## config.mk

```make
export PLATFORM = ihp-sg13g2
export DESIGN_NAME = seq_detector_1101
export DESIGN_NICKNAME = d
export VERILOG_FILES = /design/src/rtl/seq_detector_1101.sv
export SDC_FILE = /design/constraint.sdc
export NUM_CORES = 1
export LEC_CHECK = 0
export ABC_AREA = 1
export BUFFER_PORTS_ARGS = -buffer_cell sg13g2_buf_2
export CORE_AREA = 18 18 81 84
export CTS_CLUSTER_SIZE = 4
export DETAILED_ROUTE_END_ITERATION = 7
export DIE_AREA = 0 0 99 102
export SLEW_MARGIN = 20
export SYNTH_ARGS = -nofsm -noshare
export SYNTH_HDL_FRONTEND = slang
export SYNTH_SLANG_ARGS = --single-unit
```

## constraint.sdc

```tcl
create_clock -name clk -period 0.8 [get_ports clk]
set_input_delay 0.04 -clock clk [delete_from_list [all_inputs] [get_ports clk]]
set_output_delay 0.04 -clock clk [all_outputs]
set_load 0.01 [all_outputs]
```

## src/rtl/seq_detector_1101.sv

```systemverilog
// rtl/seq_detector_1101.sv - overlapping 1-1-0-1 serial pattern detector (Moore FSM)
module seq_detector_1101 (
   input  logic clk,
   input  logic rst,
   input  logic in,
   output logic detected
);

   localparam logic [2:0] IDLE = 3'd0;
   localparam logic [2:0] S1   = 3'd1;
   localparam logic [2:0] S2   = 3'd2;
   localparam logic [2:0] S3   = 3'd3;
   localparam logic [2:0] S4   = 3'd4;

   logic [2:0] state;
   logic [2:0] state_next;

   always_ff @(posedge clk or posedge rst) begin
      if (rst) begin
         state <= IDLE;
      end else begin
         state <= state_next;
      end
   end

   // Each state is the longest suffix of the input history that is a prefix of 1101.
   always_comb begin
      state_next = IDLE;
      case (state)
         IDLE:    state_next = in ? S1 : IDLE;
         S1:      state_next = in ? S2 : IDLE;
         S2:      state_next = in ? S2 : S3;
         S3:      state_next = in ? S4 : IDLE;
         S4:      state_next = in ? S2 : IDLE;
         default: state_next = IDLE;
      endcase
   end

   assign detected = (state == S4);

endmodule

```

==> flow_summary.yaml <==
min_path:
  hold_depth: 2
  min_from: "in"
  min_to: "state[0]$_DFF_PP0_"
  hold_path.class: "input pin to flop"
sta:
  slew_headroom_pct: 95.5
  hold_viol_final: 0
  fin_crit_sh_pct: 78.7
  fanout_violations: 0
  fmax_mhz: 1590
  rsz0062_at_grt: "false"
  fin_ws_ns: 0.170
  finClkSkew_ns: 0.00308
  slew_violations: 0
  min_period_ns: 0.630
  final-setup-viol-count: 0
  worst_pin_slew_ns: 0.113
  totalNegativeSetupSlack_ns: 0
synthesis:
  synthDistinctLibCells: 9
  syn_area_um2: 276
  syn_inst: 18
  synth_fp_nets: 21
  synth.avg_cell_area_um2: 15.3
  synth_seq_cells: 3
  seq_area_frac_synth_pct: 53.3
  ys_warn_count: 1
global_route:
  overflow: 0
  grt_pass1_wl_um: 784
  antenna_found_initial: 0
  grt_use_total_pct: 0.918
  grt_start_max_net_pins: 5
  grt_pass1_vias: 133
placed_design:
  placed_cell_area_um2: 303
  dpl.hpwl_um: 379
  io_buffers: 3
  place.gp.congestion: 0.440
  preCtsSetupSlack_ns: 0.226
cts:
  tritoncts: "built"
  cts_num_sinks: 3
  cts.path.max_buffers: 2
  root_buffer: "buf_2"
  cts_setup_buffers: 0
  cts_buffers: 3
  clk_pin_slew_worst_paths_ns: 0.03
  cts_max_level: 1
  cts_resized: 0
  clk_latency_ns: 0.13
  cts_hold_buf: 0
pwr:
  power.ir.vdd_worst_mv: 11.5
  power.internal_w: 0.000407
  p_sw_share_pct: 25.7
  pwr-share-seq_pct: 58.5
  power.density_nw_per_um2: 1630
  clkPwrFrac_pct: 22.7
  pwr-share-comb_pct: 18.8
  p_switching_w: 0.000141
  p_leak_nw: 228
critical_path:
  crit_fanout: 4
  ff2ff_path_depth: 5
  cp_slowest_cell: "dfrbpq_1"
  timing.reg2reg.setup_slack_ns: 0.22
  required_ns: 0.76
  worst_path_largest_cell_delay_ns: 0.22
  end_kind: "output pin"
  crit_chain: "nor2_2, nand2_1, inv_1, buf_2"
  r2r-start: "state[0]$_DFF_PP0_"
  cp-start-kind: "flop"
  crit_type: "flop to output pin"
  critical_path.top_delay_family: "flip-flops"
  critPathBufInv: 2
  cp_data_arrival_time_ns: 0.59
  timing.rr.end: "state[1]$_DFF_PP0_"
floorplan:
  pin_count: 4
  die_w_um: 99
  dieArea_um2: 10100
  start_util_pct: 6.88
  row_count: 17
  num_tap_cells: 0
  die_h_um: 102
  coreArea_um2: 4010
drt:
  wl_per_cell_um: 18.2
  firstDrtPassIters: 2
  drc: 0
  antenna_left: 0
  first_iter_violations: 7
  via_per_inst: 4.68
  drt_wl_total_um: 455
  dr_total_vias: 117
cells_and_area:
  nets: 29
  fin_util_pct: 8.37
  top_register: "state"
  reg_top3: "state (3)"
  final_area_um2: 336
  layout_common_cells: "buf_2, nand2_1, inv_1, dfrbpq_1"
  n_fill_cell: 317
  layout_commonest_cell: "buf_2"
  largest_reg_flops: 3
  syn2layout_area_growth_pct: 21.7
  n_antenna_cell: 0
  drive_above_1_share_pct: 40.0
job:
  maxCapViolCount: 0
status:
  status: "completed"
-- worst max-delay path by stage --
stage	from	to	slack, ns	cells past startpoint
floorplan	state[0]$_DFF_PP0_	state[1]$_DFF_PP0_	0.27	5
global placement	state[0]$_DFF_PP0_	state[1]$_DFF_PP0_	0.23	5
detailed placement	state[0]$_DFF_PP0_	state[1]$_DFF_PP0_	0.23	5
CTS	state[0]$_DFF_PP0_	detected	0.16	4
global route	state[0]$_DFF_PP0_	detected	0.1	4
finish	state[0]$_DFF_PP0_	detected	0.17	4
-- Yosys cell counts, drive strengths merged --
cell / n / share of area, %
inv: 4 / 11
o21ai: 1 / 3.3
and4: 1 / 5.3
dfrbpq: 3 / 53
nor2: 2 / 7.9
nand3: 2 / 6.6
nand2: 5 / 13
-- logic make-up after synthesis --
family | after synthesis | share of synthesized area [%]
simple gates | 10 | 32.9
buf+inv | 4 | 10.5
flops | 3 | 53.3
compound gates | 1 | 3.29
-- power by group through the flow --
stage,logic (W),registers (W),clock network (W)
after floorplan,0.0000843,0.000315,0
after global placement,0.000105,0.000318,0
after detailed placement,0.000104,0.000322,0
after CTS,0.000105,0.000321,0.000127
after global routing,0.000122,0.000326,0.000142
final,0.000103,0.000321,0.000124
-- metal layers --
metal	routed length, um	track usage, %	vias to the layer above	share of wire, %
Metal5	0	0	-	0
Metal4	0	0	0	0
Metal3	138	1.15	0	30
Metal2	317	2.68	46	70
Metal1	-	-	71	-
-- layout make-up --
class | count | area, um^2 | share of cell area [%]
multi-input cells | 11 | 99.8 | 29.7
inverters | 4 | 29.0 | 8.65
clock inverters | 1 | 5.44 | 1.62
clock buffers | 3 | 27.2 | 8.11
repair buffers | 3 | 27.2 | 8.11
flip-flops and latches | 3 | 147 | 43.8
-- through the flow --
stage	hold slack [ns]	instances	total power, W
after floorplan	0.121	18	0.000400
after global placement	0.215	21	0.000423
after detailed placement	0.220	21	0.000427
after CTS	0.0777	25	0.000553
after global routing	0.0820	25	0.000591
final	0.0815	25	0.000548
No activity file was read; power rests on OpenSTA's default activity.
